===== config.mk =====
export PLATFORM = asap7
export DESIGN_NAME = mem_port_arbiter_flat
export DESIGN_NICKNAME = d
export VERILOG_FILES = /design/src/rtl/mem_port_arbiter_if.sv /design/src/rtl/mem_port_arbiter.sv /design/src/flat_wrapper.sv
export SDC_FILE = /design/constraint.sdc
export NUM_CORES = 1
export LEC_CHECK = 0
export BUFFER_PORTS_ARGS = -buffer_cell BUFx4_ASAP7_75t_R
export CORE_AREA = 1 1 17.3 17.5
export CORNER = TC
export DETAILED_ROUTE_END_ITERATION = 10
export DIE_AREA = 0 0 18.3 18.5
export HOLD_SLACK_MARGIN = 15.0
export PLACE_DENSITY = 0.63
export SYNTH_ARGS = -nofsm -noshare
export SYNTH_HDL_FRONTEND = slang
export SYNTH_SLANG_ARGS = --single-unit

===== constraint.sdc =====
# times in ps, capacitances in fF
create_clock -name clk -period 420 [get_ports clk]
set_input_delay 42 -clock clk [delete_from_list [all_inputs] [get_ports clk]]
set_output_delay 42 -clock clk [all_outputs]
set_load 0.5 [all_outputs]

===== src/rtl/mem_port_arbiter_if.sv =====
// Signal bundle for the shared memory port: fetch requester, data requester and memory side.
// The arbiter takes the slave view; the environment (requesters plus memory) takes the master view.
`timescale 1ns/1ps
interface mem_port_arbiter_if;
  logic        if_req;
  logic [31:0] if_addr;
  logic [31:0] if_rdata;
  logic        if_ready;
  logic        d_req;
  logic        d_we;
  logic [31:0] d_addr;
  logic [31:0] d_wdata;
  logic [31:0] d_rdata;
  logic        d_ready;
  logic        mem_req;
  logic        mem_we;
  logic [31:0] mem_addr;
  logic [31:0] mem_wdata;
  logic [31:0] mem_rdata;
  logic        mem_ack;
  logic        bus_err;

  modport slave (
    input  if_req, if_addr, d_req, d_we, d_addr, d_wdata, mem_rdata, mem_ack,
    output if_rdata, if_ready, d_rdata, d_ready, mem_req, mem_we, mem_addr, mem_wdata, bus_err
  );

  modport master (
    output if_req, if_addr, d_req, d_we, d_addr, d_wdata, mem_rdata, mem_ack,
    input  if_rdata, if_ready, d_rdata, d_ready, mem_req, mem_we, mem_addr, mem_wdata, bus_err
  );
endinterface


===== src/rtl/mem_port_arbiter.sv =====
// Grants the single memory port to fetch or data (data first, with a fetch starvation guard),
// runs the req/ack handshake and aborts with bus_err when the memory never acknowledges.
`timescale 1ns/1ps
module mem_port_arbiter #(
  parameter int STARVE_LIMIT = 4,
  parameter int TIMEOUT      = 255
) (
  input  logic                clk,
  input  logic                rst_n,
  mem_port_arbiter_if.slave   bus
);

  typedef enum logic [1:0] {IDLE, BUSY_I, BUSY_D} state_e;

  localparam logic [3:0]  STARVE_L  = 4'(STARVE_LIMIT);
  localparam logic [10:0] TIMEOUT_L = 11'(TIMEOUT);

  state_e      state_q, state_d;
  logic [3:0]  starve_q, starve_d;
  logic [9:0]  wait_q, wait_d;
  logic        mem_req_q, mem_req_d;
  logic        mem_we_q, mem_we_d;
  logic [31:0] mem_addr_q, mem_addr_d;
  logic [31:0] mem_wdata_q, mem_wdata_d;
  logic [31:0] if_rdata_q, if_rdata_d;
  logic [31:0] d_rdata_q, d_rdata_d;
  logic        if_ready_q, if_ready_d;
  logic        d_ready_q, d_ready_d;
  logic        bus_err_q, bus_err_d;

  logic        timeout_hit;
  logic        done;
  logic [31:0] rdata_sel;

  // The abort fires on the edge that would bring the wait count up to TIMEOUT.
  assign timeout_hit = (TIMEOUT != 0) && ((11'(wait_q) + 11'd1) == TIMEOUT_L);
  assign done        = bus.mem_ack || timeout_hit;
  assign rdata_sel   = bus.mem_ack ? bus.mem_rdata : 32'd0;

  always_comb begin
    state_d     = state_q;
    starve_d    = starve_q;
    wait_d      = wait_q;
    mem_req_d   = mem_req_q;
    mem_we_d    = mem_we_q;
    mem_addr_d  = mem_addr_q;
    mem_wdata_d = mem_wdata_q;
    if_rdata_d  = if_rdata_q;
    d_rdata_d   = d_rdata_q;
    if_ready_d  = 1'b0;
    d_ready_d   = 1'b0;
    bus_err_d   = 1'b0;

    case (state_q)
      IDLE: begin
        if (bus.d_req && ((starve_q < STARVE_L) || !bus.if_req)) begin
          state_d     = BUSY_D;
          mem_req_d   = 1'b1;
          mem_we_d    = bus.d_we;
          mem_addr_d  = bus.d_addr;
          mem_wdata_d = bus.d_wdata;
          wait_d      = '0;
          if (bus.if_req && (starve_q < STARVE_L)) begin
            starve_d = starve_q + 4'd1;
          end
        end else if (bus.if_req) begin
          state_d     = BUSY_I;
          mem_req_d   = 1'b1;
          mem_we_d    = 1'b0;
          mem_addr_d  = bus.if_addr;
          mem_wdata_d = '0;
          wait_d      = '0;
          starve_d    = '0;
        end
      end

      BUSY_I, BUSY_D: begin
        if (done) begin
          // An ack on the timeout edge still counts as a normal completion.
          state_d   = IDLE;
          mem_req_d = 1'b0;
          bus_err_d = !bus.mem_ack;
          if (state_q == BUSY_I) begin
            if_ready_d = 1'b1;
            if_rdata_d = rdata_sel;
          end else begin
            d_ready_d = 1'b1;
            if (!mem_we_q) begin
              d_rdata_d = rdata_sel;
            end
          end
        end else begin
          wait_d = wait_q + 10'd1;
        end
      end

      default: begin
        state_d   = IDLE;
        mem_req_d = 1'b0;
      end
    endcase
  end

  always_ff @(posedge clk or negedge rst_n) begin
    if (!rst_n) begin
      state_q     <= IDLE;
      starve_q    <= '0;
      wait_q      <= '0;
      mem_req_q   <= 1'b0;
      mem_we_q    <= 1'b0;
      mem_addr_q  <= '0;
      mem_wdata_q <= '0;
      if_rdata_q  <= '0;
      d_rdata_q   <= '0;
      if_ready_q  <= 1'b0;
      d_ready_q   <= 1'b0;
      bus_err_q   <= 1'b0;
    end else begin
      state_q     <= state_d;
      starve_q    <= starve_d;
      wait_q      <= wait_d;
      mem_req_q   <= mem_req_d;
      mem_we_q    <= mem_we_d;
      mem_addr_q  <= mem_addr_d;
      mem_wdata_q <= mem_wdata_d;
      if_rdata_q  <= if_rdata_d;
      d_rdata_q   <= d_rdata_d;
      if_ready_q  <= if_ready_d;
      d_ready_q   <= d_ready_d;
      bus_err_q   <= bus_err_d;
    end
  end

  assign bus.mem_req   = mem_req_q;
  assign bus.mem_we    = mem_we_q;
  assign bus.mem_addr  = mem_addr_q;
  assign bus.mem_wdata = mem_wdata_q;
  assign bus.if_rdata  = if_rdata_q;
  assign bus.if_ready  = if_ready_q;
  assign bus.d_rdata   = d_rdata_q;
  assign bus.d_ready   = d_ready_q;
  assign bus.bus_err   = bus_err_q;

endmodule


===== src/flat_wrapper.sv =====
// flat-port wrapper written by rule: the top's interface ports become plain ports
module mem_port_arbiter_flat 
#(
  parameter int STARVE_LIMIT = 4,
  parameter int TIMEOUT      = 255
)
  (clk, rst_n, bus_if_req, bus_if_addr, bus_d_req, bus_d_we, bus_d_addr, bus_d_wdata, bus_mem_rdata, bus_mem_ack, bus_if_rdata, bus_if_ready, bus_d_rdata, bus_d_ready, bus_mem_req, bus_mem_we, bus_mem_addr, bus_mem_wdata, bus_bus_err);
  mem_port_arbiter_if bus_i ();
  input  logic clk;
  input  logic rst_n;
  input wire logic [$bits(bus_i.if_req)-1:0] bus_if_req;
  input wire logic [$bits(bus_i.if_addr)-1:0] bus_if_addr;
  input wire logic [$bits(bus_i.d_req)-1:0] bus_d_req;
  input wire logic [$bits(bus_i.d_we)-1:0] bus_d_we;
  input wire logic [$bits(bus_i.d_addr)-1:0] bus_d_addr;
  input wire logic [$bits(bus_i.d_wdata)-1:0] bus_d_wdata;
  input wire logic [$bits(bus_i.mem_rdata)-1:0] bus_mem_rdata;
  input wire logic [$bits(bus_i.mem_ack)-1:0] bus_mem_ack;
  output wire logic [$bits(bus_i.if_rdata)-1:0] bus_if_rdata;
  output wire logic [$bits(bus_i.if_ready)-1:0] bus_if_ready;
  output wire logic [$bits(bus_i.d_rdata)-1:0] bus_d_rdata;
  output wire logic [$bits(bus_i.d_ready)-1:0] bus_d_ready;
  output wire logic [$bits(bus_i.mem_req)-1:0] bus_mem_req;
  output wire logic [$bits(bus_i.mem_we)-1:0] bus_mem_we;
  output wire logic [$bits(bus_i.mem_addr)-1:0] bus_mem_addr;
  output wire logic [$bits(bus_i.mem_wdata)-1:0] bus_mem_wdata;
  output wire logic [$bits(bus_i.bus_err)-1:0] bus_bus_err;
  assign bus_i.if_req = bus_if_req;
  assign bus_i.if_addr = bus_if_addr;
  assign bus_i.d_req = bus_d_req;
  assign bus_i.d_we = bus_d_we;
  assign bus_i.d_addr = bus_d_addr;
  assign bus_i.d_wdata = bus_d_wdata;
  assign bus_i.mem_rdata = bus_mem_rdata;
  assign bus_i.mem_ack = bus_mem_ack;
  assign bus_if_rdata = bus_i.if_rdata;
  assign bus_if_ready = bus_i.if_ready;
  assign bus_d_rdata = bus_i.d_rdata;
  assign bus_d_ready = bus_i.d_ready;
  assign bus_mem_req = bus_i.mem_req;
  assign bus_mem_we = bus_i.mem_we;
  assign bus_mem_addr = bus_i.mem_addr;
  assign bus_mem_wdata = bus_i.mem_wdata;
  assign bus_bus_err = bus_i.bus_err;
  mem_port_arbiter #(.STARVE_LIMIT(STARVE_LIMIT), .TIMEOUT(TIMEOUT)) u_core (.clk(clk), .rst_n(rst_n), .bus(bus_i));
endmodule

# Yosys cells after proc, flatten, opt, wreduce, memory -nomap -nowiden
# Cells that the tools add are included.
# totals
ff_bits	149
in_bits	134
output_inout_bits	133
word_cells	71
# classes
n_addsub	3
magnitude_cmp	1
n_eq_ne	7
n_mux	30
bitwise	2
reduce_logical	16
# op_table
op	n
$mux W32	5
$mux W10	3
$pmux W10 S2	1
$mux W1	13
$mux W4	3
$add A10 B1 Y11 const B	1
$eq A11 B8 Y1 const B	1
$add A10 B1 Y10 const B	1
$reduce_and A3 Y1	3
$mux W2	3
$add A4 B1 Y4 const B	1
$lt A4 B3 Y1 const B	1
$ne A2 B2 Y1 const B	2
$pmux W2 S2	1
$reduce_and A2 Y1	2
$reduce_and A4 Y1	1
$reduce_bool A2 Y1	2
$ne A3 B2 Y1 const B	1
$eq A2 B1 Y1 const B	1
$eq A2 B2 Y1 const B	1
$logic_and A1 B1 Y1	2
$logic_not A1 Y1	2
$logic_not A2 Y1	1
$logic_or A1 B1 Y1	2
4 further kinds	5

# Longest topological paths before layout
# Gate-level depths: netlist (run 1).
# logic_depth
depth_word	5
mapped_depth	7
depth_no_buf	5

# Worst setup path after synthesis (run 1)
# No wires, ideal clock.
# synth_timing
path_type	register -> register
from	register u_core.wait_q[2]
to	register u_core.wait_q[7]
setup_time_ps	18.8
t_arrival_ps	239.7
t_required_ps	401.2
slack_ps	161.5
stages_incl_launch_ff	6
n_path_buf	0
synth_period_minus_slack_ps	258.5
path_cell_list	DFFASRHQNx1 OR5x1 OR2x2 OR3x1 XNOR2x2 AND2x2
# synth_between
elab_chain_len	5
elab_cells_between_ends	8
cone_classes	2 x add/sub; 2 x eq/ne; 2 x mux; 2 x reduce/logical
# synth_rtl
item	line	source
from (decl)	mem_port_arbiter.sv:20	logic [9:0] wait_q, wait_d;
from (signal assigned)	mem_port_arbiter.sv:121	wait_q <= wait_d;
$add A10 B1 Y11	mem_port_arbiter.sv:36	assign timeout_hit = (TIMEOUT != 0) && ((11'(wait_q) + 11'd1) == TIMEOUT_L);
$eq A11 B8 Y1	mem_port_arbiter.sv:36	
$logic_or A1 B1 Y1	mem_port_arbiter.sv:37	assign done = bus.mem_ack || timeout_hit;
$ne A2 B2 Y1 (no line)	-	
$reduce_and A3 Y1 (no line)	-	
# Several ways; a longest one is shown, not always the timed one. The select of a mux whose other input is x is not followed.
# A chain may end at the register's enable or synchronous reset.

# Worst setup path in the final report (run 1)
# layout_timing
from	register u_core.state_q[0]
to	register u_core.mem_addr_q[24] (netlist: u_core.bus.mem_addr[24])
# layout_between
elab_chain_len	2
# layout_rtl
item	line	source
from (decl)	mem_port_arbiter.sv:18	state_e state_q, state_d;
from (signal assigned)	mem_port_arbiter.sv:119	state_q <= state_d;
$logic_not A2 Y1	mem_port_arbiter.sv:54	case (state_q)
$reduce_and A2 Y1 (no line)	-	
to (signal assigned)	mem_port_arbiter.sv:124	mem_addr_q <= mem_addr_d;
to (decl)	mem_port_arbiter.sv:23	logic [31:0] mem_addr_q, mem_addr_d;
# Every way passes these cells.

==> metrics.txt, run 1 <==
synthesized cell area 91.3 um2; P per Cell Area 13800 mW/mm2; r2r endpoint u_core.bus.mem_addr[24]; Port Buffers 266; crit-path max cell delay 88 ps; CP Launch Type flop; Crit Path Max Fanout 19; post-synthesis register bit count 149; Required @ worst endpoint 484 ps; r2r startpoint u_core.state_q[0]; Seq/Total Area, Yosys 61.8%; Worst-Margin Slew 189 ps; M4 wire length 297 um; final worst path period share 78.0%; cell taking the most area after synthesis DFFASRHQNx1; fmax 3050 MHz; Mapped Cells 543; core area 263 um2; yosys warns 1; Clock Skews 4.82 ps; most common cell after layout, fill and taps aside BUFx2; Clock Sinks 149; top cells by area, synth DFFASRHQNx1, AO32x1, INVx1, AO222x2, AO22x1; syn_area_per_cell 0.168 um2; largest net degree at the start of global routing 77; vias in the first global route 7658; unique cell type count in the Yosys netlist 30; final hold violation count 0; count of pins over their slew limit 0; DP Wirelength 1720 um; post-route ant nets 0; Worst Hold Depth 4; Final setup viols 0; CTS tree built; Remaining DRCs 0; GR Util All Layers 8.98%; Inserted Diodes 0; routability cong. 0.543; status complete, no violations; Pleak 109 nW; Slew HR 41.0%; Boundary Pins 267; total negative setup slack 0 ps; maxcap violations 0; Yosys top cell area share 61.8%; pre-CTS setup slack 104 ps; r2r setup slk 92 ps; CP cell instances AND2x2, OAI21x1, AOI21x1, BUFx6f, AO222x2, BUFx2; drt wl/cell 1.94 um; CP arrival 392 ps; commonest cells after routing, fill and taps aside BUFx2, BUFx4, DFFASRHQNx1, TIEHIx1, INVx1; Final min period 328 ps; drt total wl 2640 um; Skew-Pair Late Insertion Delay 83 ps; DR pass1 iterations 4; RSZ-0062 raised after global routing no; Vias/cell 6.22; H-tree levels 4; die height 18.5 um; max layer used M5; Critical-path top delay cell DFFASRHQNx1; clock-pin transition on the worst setup and hold timing paths 16 ps; DRT M2 WL 898 um; Hold Startpoint bus_d_wdata[14]; WS Path Type flop to flop; clock root cell BUFx4; share of post-route cells with drive strength above 1 51.9%; hold endpoint u_core.bus.mem_wdata[14]; worst min path class input port to flop; Peak VDD IR 5.31 mV; endpoint class of the critical path flop; clock tree buffer depth 2; initial drt markers 301; Worst Setup Slack, final 92.3 ps; fill count 1253; wire length on M3 1310 um; flip-flop and latch area 56.5 um2; GRT overflow 0; area used by multi-input combinational logic 25.2 um2; global-route wire length before repair 3950 um; DIE AREA 339 um2; synth-to-layout area growth 66.6%; vias 8444; Initial Util 34.7%; post-CTS setup buffer count 0; nets@finish 1358; Die Wd 18.3 um; reg2reg path depth 6; FP Rows 60; worst hold slack 19.5 ps; TritonCTS buffer count 17
-- metal layers --
metal	global-route usage, %	up-vias
M1	-	3118
M2	18.8	4571
M3	18.1	608
M4	3.99	147
M5	3.35	0
M6	0	0
M7	0	-
-- synthesized netlist by cell type --
cell,count
AOI22x1,1
OR4x1,5
AO222x2,32
XOR2x2,1
AND2x2,5
BUFx2,30
XNOR2x1,1
AO21x2,1
OA21x2,4
DFFASRHQNx1,149
AND3x1,9
NAND2x1,2
INVx2,1
OR5x1,1
OR2x2,4
OAI21x1,3
XNOR2x2,4
OA211x2,2
OR3x1,7
AOI21x1,4
AO32x1,64
AO22x1,35
BUFx3,10
NAND2x2,2
AND5x1,3
AO21x1,8
AND4x1,1
INVx1,148
TIEHIx1,1
NOR2x1,5
-- worst max-delay path: cells and delay by family (launching register included) --
| kind | cells | cell delay [ps] |
|---|---|---|
| AO/OA/AOI/OAI | 3 | 115 |
| buffers and inverters | 2 | 66 |
| flip-flops | 1 | 88 |
| AND/OR/NAND/NOR | 1 | 37 |
-- layout make-up --
class | count | area share [%]
tap | 120 | 2.30
tie | 149 | 4.28
sequential | 149 | 37.1
clock inverter | 8 | 0.633
inverter | 149 | 4.29
clock buffer | 24 | 2.88
multi-input combinational | 204 | 16.6
timing repair buffer | 554 | 31.9
-- worst max-delay path by stage --
| stage | startpoint | to | slack [ps] | cells past startpoint |
|---|---|---|---|---|
| floorplan | u_core.wait_q[2] | u_core.wait_q[7] | 162 | 5 |
| global placement | u_core.state_q[0] | u_core.wait_q[5] | 105 | 5 |
| detailed placement | u_core.state_q[0] | u_core.wait_q[5] | 104 | 5 |
| CTS | u_core.state_q[0] | u_core.bus.mem_addr[25] | 96 | 6 |
| global route | u_core.state_q[0] | u_core.bus.mem_addr[25] | 82 | 6 |
| finish | u_core.state_q[0] | u_core.bus.mem_addr[24] | 92 | 6 |
-- what timing repair did --
action | CTS | global route
endpoints found under the hold margin | 195 | 50
hold buffers | 218 | 62
resized for setup | 0 | 0
-- stage by stage --
step	instances	cell area, um2	util (%)	power, W
floorplan	691	97.8	-	0.00121
global placement	1045	126	48.0	0.00161
detailed placement	1045	126	48.0	0.00162
CTS	1295	148	56.1	0.00209
global route	1357	152	57.8	0.00217
finish	1357	152	57.8	0.00210
-- flip-flops by register name, indices dropped and copies added, names as in the netlist --
name / cells
u_core.starve_q: 4
u_core.bus.mem_addr: 32
u_core.bus.d_rdata: 32
u_core.bus.if_ready: 1
u_core.bus.mem_wdata: 32
u_core.bus.d_ready: 1
u_core.bus.mem_req: 1
u_core.bus.bus_err: 1
u_core.bus.mem_we: 1
u_core.state_q: 2
u_core.wait_q: 10
u_core.bus.if_rdata: 32
-- logic make-up after synthesis --
family	Yosys count	share of synthesized area [%]
AOI/OAI and AO/OA	154	22.0
xor gates and xnor gates	6	1.07
buffers and inverters	189	10.5
DFF	149	61.8
other	1	0.0479
and+or+nand+nor	44	4.57
-- report_power, final --
group / internal (W) / switching (W) / total [W]
combinational: 0.000588 / 0.000394 / 0.000981
clock: 0.000221 / 0.000168 / 0.000389
sequential: 0.000662 / 0.0000675 / 0.000730
No activity file was read; power rests on OpenSTA's default activity.
==> run 2, diff against run 1 <==
Settings changed: PLACE_DENSITY 0.63 to 0.65.
Clock period 420 ps to 300 ps, I/O delays scaled along.
==> run 2 against run 1 <==
Effect of this change:
- critical path depth down 1
- final area up 5.0%
- register-to-register slack worse by 88 ps
- highest routed layer unchanged
- count of clock-buffer cells in the layout down 3
- combinational power up 52%
- total power up 45%
- sequential power up 40%
- first-iteration DRC count up 3.3%
- global-route usage up 0.28 points
- utilization up 2.9 points
- clock skew up 3.4 ps
- setup slack worse by 88 ps
==> metrics.txt, run 2 (same netlist as run 1, synthesis figures left out) <==
status complete, no violations (unchanged); commonest cells after routing, fill and taps aside BUFx2, BUFx4, DFFASRHQNx1, TIEHIx1, INVx1 (unchanged); fill count 1277 (was 1253); CP Launch Type flop (unchanged); Initial Util 34.7% (unchanged); drt total wl 2780 um (was 2640 um); clock root cell BUFx4 (unchanged); die height 18.5 um (unchanged); Remaining DRCs 0 (unchanged); GRT overflow 0 (unchanged); share of post-route cells with drive strength above 1 55.5% (was 51.9%); most common cell after layout, fill and taps aside BUFx2 (unchanged); Skew-Pair Late Insertion Delay 86 ps (was 83 ps); largest net degree at the start of global routing 65 (was 77); WS Path Type flop to flop (unchanged); Boundary Pins 267 (unchanged); Clock Skews 8.26 ps (was 4.82 ps); DR pass1 iterations 4 (unchanged); worst min path class input port to flop (unchanged); clock-pin transition on the worst setup and hold timing paths 17 ps (was 16 ps); CP arrival 370 ps (was 392 ps); Required @ worst endpoint 375 ps (was 484 ps); Die Wd 18.3 um (unchanged); nets@finish 1457 (was 1358); Port Buffers 266 (unchanged); Crit Path Max Fanout 32 (was 19); Slew HR 34.9% (was 41.0%); Clock Sinks 149 (unchanged); post-route ant nets 0 (unchanged); GR Util All Layers 9.27% (was 8.98%); routability cong. 0.562 (was 0.543); FP Rows 60 (unchanged); RSZ-0062 raised after global routing no (unchanged); Peak VDD IR 7.37 mV (was 5.31 mV); Worst Setup Slack, final 4.64 ps (was 92.3 ps); Final Cell Area 160 um2 (was 152 um2); clock tree buffer depth 2 (unchanged); total negative setup slack 0 ps (unchanged); vias in the first global route 7938 (was 7658); TritonCTS buffer count 17 (unchanged); reg2reg path depth 5 (was 6); Worst Hold Depth 5 (was 4); core area 263 um2 (unchanged); fmax 3390 MHz (was 3050 MHz); vias 8961 (was 8444); final worst path period share 98.5% (was 78.0%); Worst-Margin Slew 208 ps (was 189 ps); H-tree levels 4 (unchanged); pre-CTS setup slack 9.26 ps (was 104 ps); endpoint class of the critical path flop (unchanged); maxcap violations 0 (unchanged); DIE AREA 339 um2 (unchanged); synth-to-layout area growth 74.9% (was 66.6%); drt wl/cell 1.91 um (was 1.94 um); Vias/cell 6.15 (was 6.22); placed instance area 127 um2 (was 126 um2); Pleak 117 nW (was 109 nW); final hold violation count 0 (unchanged); initial drt markers 311 (was 301); global-route wire length before repair 4080 um (was 3950 um); count of pins over their slew limit 0 (unchanged); Final Power 0.00305 W (was 0.00210 W); Inserted Diodes 0 (unchanged); P per Cell Area 19100 mW/mm2 (was 13800 mW/mm2); Final min period 295 ps (was 328 ps); CTS tree built (unchanged); Core Util, Final 60.7% (was 57.8%); DP Wirelength 1710 um (was 1720 um); Final setup viols 0 (unchanged)
[run 2: cell count changes in the layout (fill, tap and decap cells not counted), sizes merged]
cell     delta
BUF        +96
INV         +2
CKINVDC     +1
[run 2: worst max-delay path: stages (launching register included)]
cell	delay [ps]
DFFASRHQNx1	76
INVx1	15
AND5x1	53
AO21x2	39
NAND2x2	40
AO32x1	50
[run 2: per-layer routing]
layer / wire length (um) / track usage (%) / vias to the layer above
M7: 0 / 0 / -
M6: 0 / 0 / 0
M5: 135 / 3.08 / 0
M4: 291 / 4.06 / 146
M3: 1410 / 18.9 / 667
M2: 942 / 19.5 / 4831
M1: - / - / 3317
[run 2: power breakdown]
group,internal (W),total (W),switching (W)
clock,0.000294,0.000543,0.000249
combinational,0.000904,0.00149,0.000586
sequential,0.000927,0.00102,0.0000929
total,0.00212,0.00305,0.000928
[run 2: layout make-up]
cell class | instances | area, um2 | area share [%]
repair buffers | 653 | 56.0 | 35.1
clock buffers | 21 | 3.99 | 2.50
clock inverters | 11 | 1.53 | 0.958
inverters | 149 | 6.53 | 4.09
flip-flops and latches | 149 | 56.5 | 35.4
well taps | 120 | 3.50 | 2.19
multi-input cells | 204 | 25.2 | 15.8
tie cells | 149 | 6.52 | 4.08
[run 2: repair_timing]
action	in CTS	in global routing
hold endpoints to repair	181	44
endpoints found under the setup margin	0	31
setup buffers	0	3
hold buffers	220	147
gates resized for setup	0	0
[run 2: path summary, 6_finish.rpt]
kind	start	endpoint	slack [ps]
worst max-delay path	u_core.wait_q[3]	u_core.bus.d_rdata[0]	5
max in group asynchronous	rst_n	u_core.bus.d_rdata[16]	182
worst min register to register	u_core.bus.mem_req	u_core.bus.mem_req	57
worst min-delay path	bus_d_wdata[30]	u_core.bus.mem_wdata[30]	20
min in group asynchronous	rst_n	u_core.bus.if_rdata[29]	21
worst max register to register	u_core.wait_q[3]	u_core.bus.d_rdata[0]	5
[run 2: stage by stage]
stage	cells	hold WS, ps
after global placement	1054	56.7
final	1456	19.9
after global routing	1456	15.7
after floorplan	691	8.84
after CTS	1306	-23.0
after detailed placement	1054	57.4
==> run 3, diff against run 2 <==
Settings changed: CORE_AREA 1 1 17.3 17.5 to 1 1 14.8 20.5, DIE_AREA 0 0 18.3 18.5 to 0 0 15.8 21.5.
==> run 3 against run 2 <==
Effect of this change:
- cell count up 1.7%
- largest cell class unchanged
- sequential power hardly changed
- critical endpoint is now u_core.bus.if_rdata[16]
- maximum frequency fell by 0.50%
==> metrics.txt, run 3 (same netlist as run 1, synthesis figures left out) <==
GR Layer Usage M4 5.07% (was 4.06%); clock-pin transition on the worst setup and hold timing paths 15 ps (was 17 ps); RSZ-0062 raised after global routing yes (was no); crit-path max cell delay 69 ps (was 76 ps); endpoint class of the critical path flop (unchanged); share of post-route cells with drive strength above 1 55.6% (was 55.5%); grt M2 use 17.7% (was 19.5%); initial drt markers 239 (was 311); Slew HR 52.8% (was 34.9%); core area 264 um2 (was 263 um2); Skew-Pair Late Insertion Delay 85 ps (was 86 ps); GR Util All Layers 8.88% (was 9.27%); Required @ worst endpoint 377 ps (was 375 ps); post-route ant nets 0 (unchanged); Remaining DRCs 0 (unchanged); WS Path Type flop to flop (unchanged); reg2reg path depth 7 (was 5); Peak VDD IR 6.31 mV (was 7.37 mV); DIE AREA 340 um2 (was 339 um2); Worst Hold Depth 4 (was 5); die height 21.5 um (was 18.5 um); Clock Skews 6.25 ps (was 8.26 ps); Final min period 297 ps (was 295 ps); Core Util, Final 60.9% (was 60.7%); pre-CTS setup slack 9.43 ps (was 9.26 ps); worst min path class input port to flop (unchanged); Critical-path top delay cell DFFASRHQNx1 (unchanged); routability cong. 0.576 (was 0.562); commonest cells after routing, fill and taps aside BUFx2, BUFx4, DFFASRHQNx1, TIEHIx1, INVx1 (unchanged); worst hold slack 20.8 ps (was 19.9 ps); most common cell after layout, fill and taps aside BUFx2 (unchanged); final worst path period share 98.9% (was 98.5%); H-tree levels 4 (unchanged); Boundary Pins 267 (unchanged); Clock Sinks 149 (unchanged); drt total wl 2720 um (was 2780 um); Final setup viols 0 (unchanged); DP Wirelength 1640 um (was 1710 um); CTS tree built (unchanged); CP arrival 373 ps (was 370 ps); vias 8792 (was 8961); Pleak 118 nW (was 117 nW); fill count 1207 (was 1277); Worst-Margin Slew 151 ps (was 208 ps); maxcap violations 0 (unchanged); final hold violation count 0 (unchanged); GRT overflow 0 (unchanged); largest net degree at the start of global routing 66 (was 65); FP Rows 71 (was 60); nets@finish 1460 (was 1457); synth-to-layout area growth 76.1% (was 74.9%); clock tree buffer depth 2 (unchanged); TritonCTS buffer count 17 (unchanged); M3 Track Usage GR 18.3% (was 18.9%); status complete, no violations (unchanged); Port Buffers 266 (unchanged); Die Wd 15.8 um (was 18.3 um); grt peak-use layer M3 (was M2); P per Cell Area 19300 mW/mm2 (was 19100 mW/mm2); vias in the first global route 7823 (was 7938); total negative setup slack 0 ps (unchanged); Initial Util 34.6% (was 34.7%); DR pass1 iterations 4 (unchanged); drt wl/cell 1.83 um (was 1.91 um); count of pins over their slew limit 0 (unchanged); CP cell instances INVx1, AND5x1, AO21x2, NAND2x2, BUFx6f, AO32x1, BUFx2 (was INVx1, AND5x1, AO21x2, NAND2x2, AO32x1); Vias/cell 5.94 (was 6.15); Crit Path Max Fanout 33 (was 32); Worst Setup Slack, final 3.15 ps (was 4.64 ps); CP Launch Type flop (unchanged); global-route wire length before repair 3890 um (was 4080 um); fmax 3370 MHz (was 3390 MHz); Inserted Diodes 0 (unchanged); clock root cell BUFx4 (unchanged)
==> run 3: final timing paths <==
path                                    startpoint                        to  slack [ps]
worst max-delay path              u_core.wait_q[5]   u_core.bus.if_rdata[16]           3
worst min-delay path                   bus_mem_ack        u_core.bus.d_ready          21
worst max register to register    u_core.wait_q[5]   u_core.bus.if_rdata[16]           3
worst min register to register  u_core.bus.mem_req        u_core.bus.mem_req          57
max in group asynchronous                    rst_n    u_core.bus.if_rdata[9]         208
min in group asynchronous                    rst_n  u_core.bus.mem_wdata[12]          22
==> run 3: final cells by class <==
cell class / instances / area [um2] / area share (%)
tap: 142 / 4.14 / 2.58
inverter: 149 / 6.53 / 4.06
timing repair buffer: 656 / 56.5 / 35.1
clock inverter: 8 / 0.685 / 0.426
multi-input combinational: 204 / 25.2 / 15.7
sequential: 149 / 56.5 / 35.1
clock buffer: 24 / 4.77 / 2.96
tie: 149 / 6.52 / 4.05
==> run 3: timing repair <==
action	4_1_cts	5_1_grt
setup buffers	0	7
setup endpoints to repair	0	17
hold buffers	223	146
endpoints found under the hold margin	168	63
gates resized for setup	0	0
==> run 3: stage by stage <==
stage	power (W)	instances	instance area, um2
2_1_floorplan	0.00169	691	97.8
3_3_place_gp	0.00226	1073	128
3_5_place_dp	0.00227	1073	128
4_1_cts	0.00300	1328	150
5_1_grt	0.00321	1481	161
6_report	0.00310	1481	161
==> run 3: where the power goes <==
part	internal [W]	total, W	switching [W]
combinational	0.000921	0.00151	0.000585
clock	0.000339	0.000572	0.000233
sequential	0.000927	0.00102	0.0000915
==> run 3: layer usage <==
metal	vias up	wire, um
M5	0	100
M2	4668	895
M7	-	0
M6	0	0
M4	124	340
M1	3321	-
M3	679	1380
==> run 3: critical path: cells and delay by family, from the launching register on <==
kind,cells,cell delay [ps]
flops,1,69
simple gates,2,64
compound gates,2,77
buf+inv,3,67
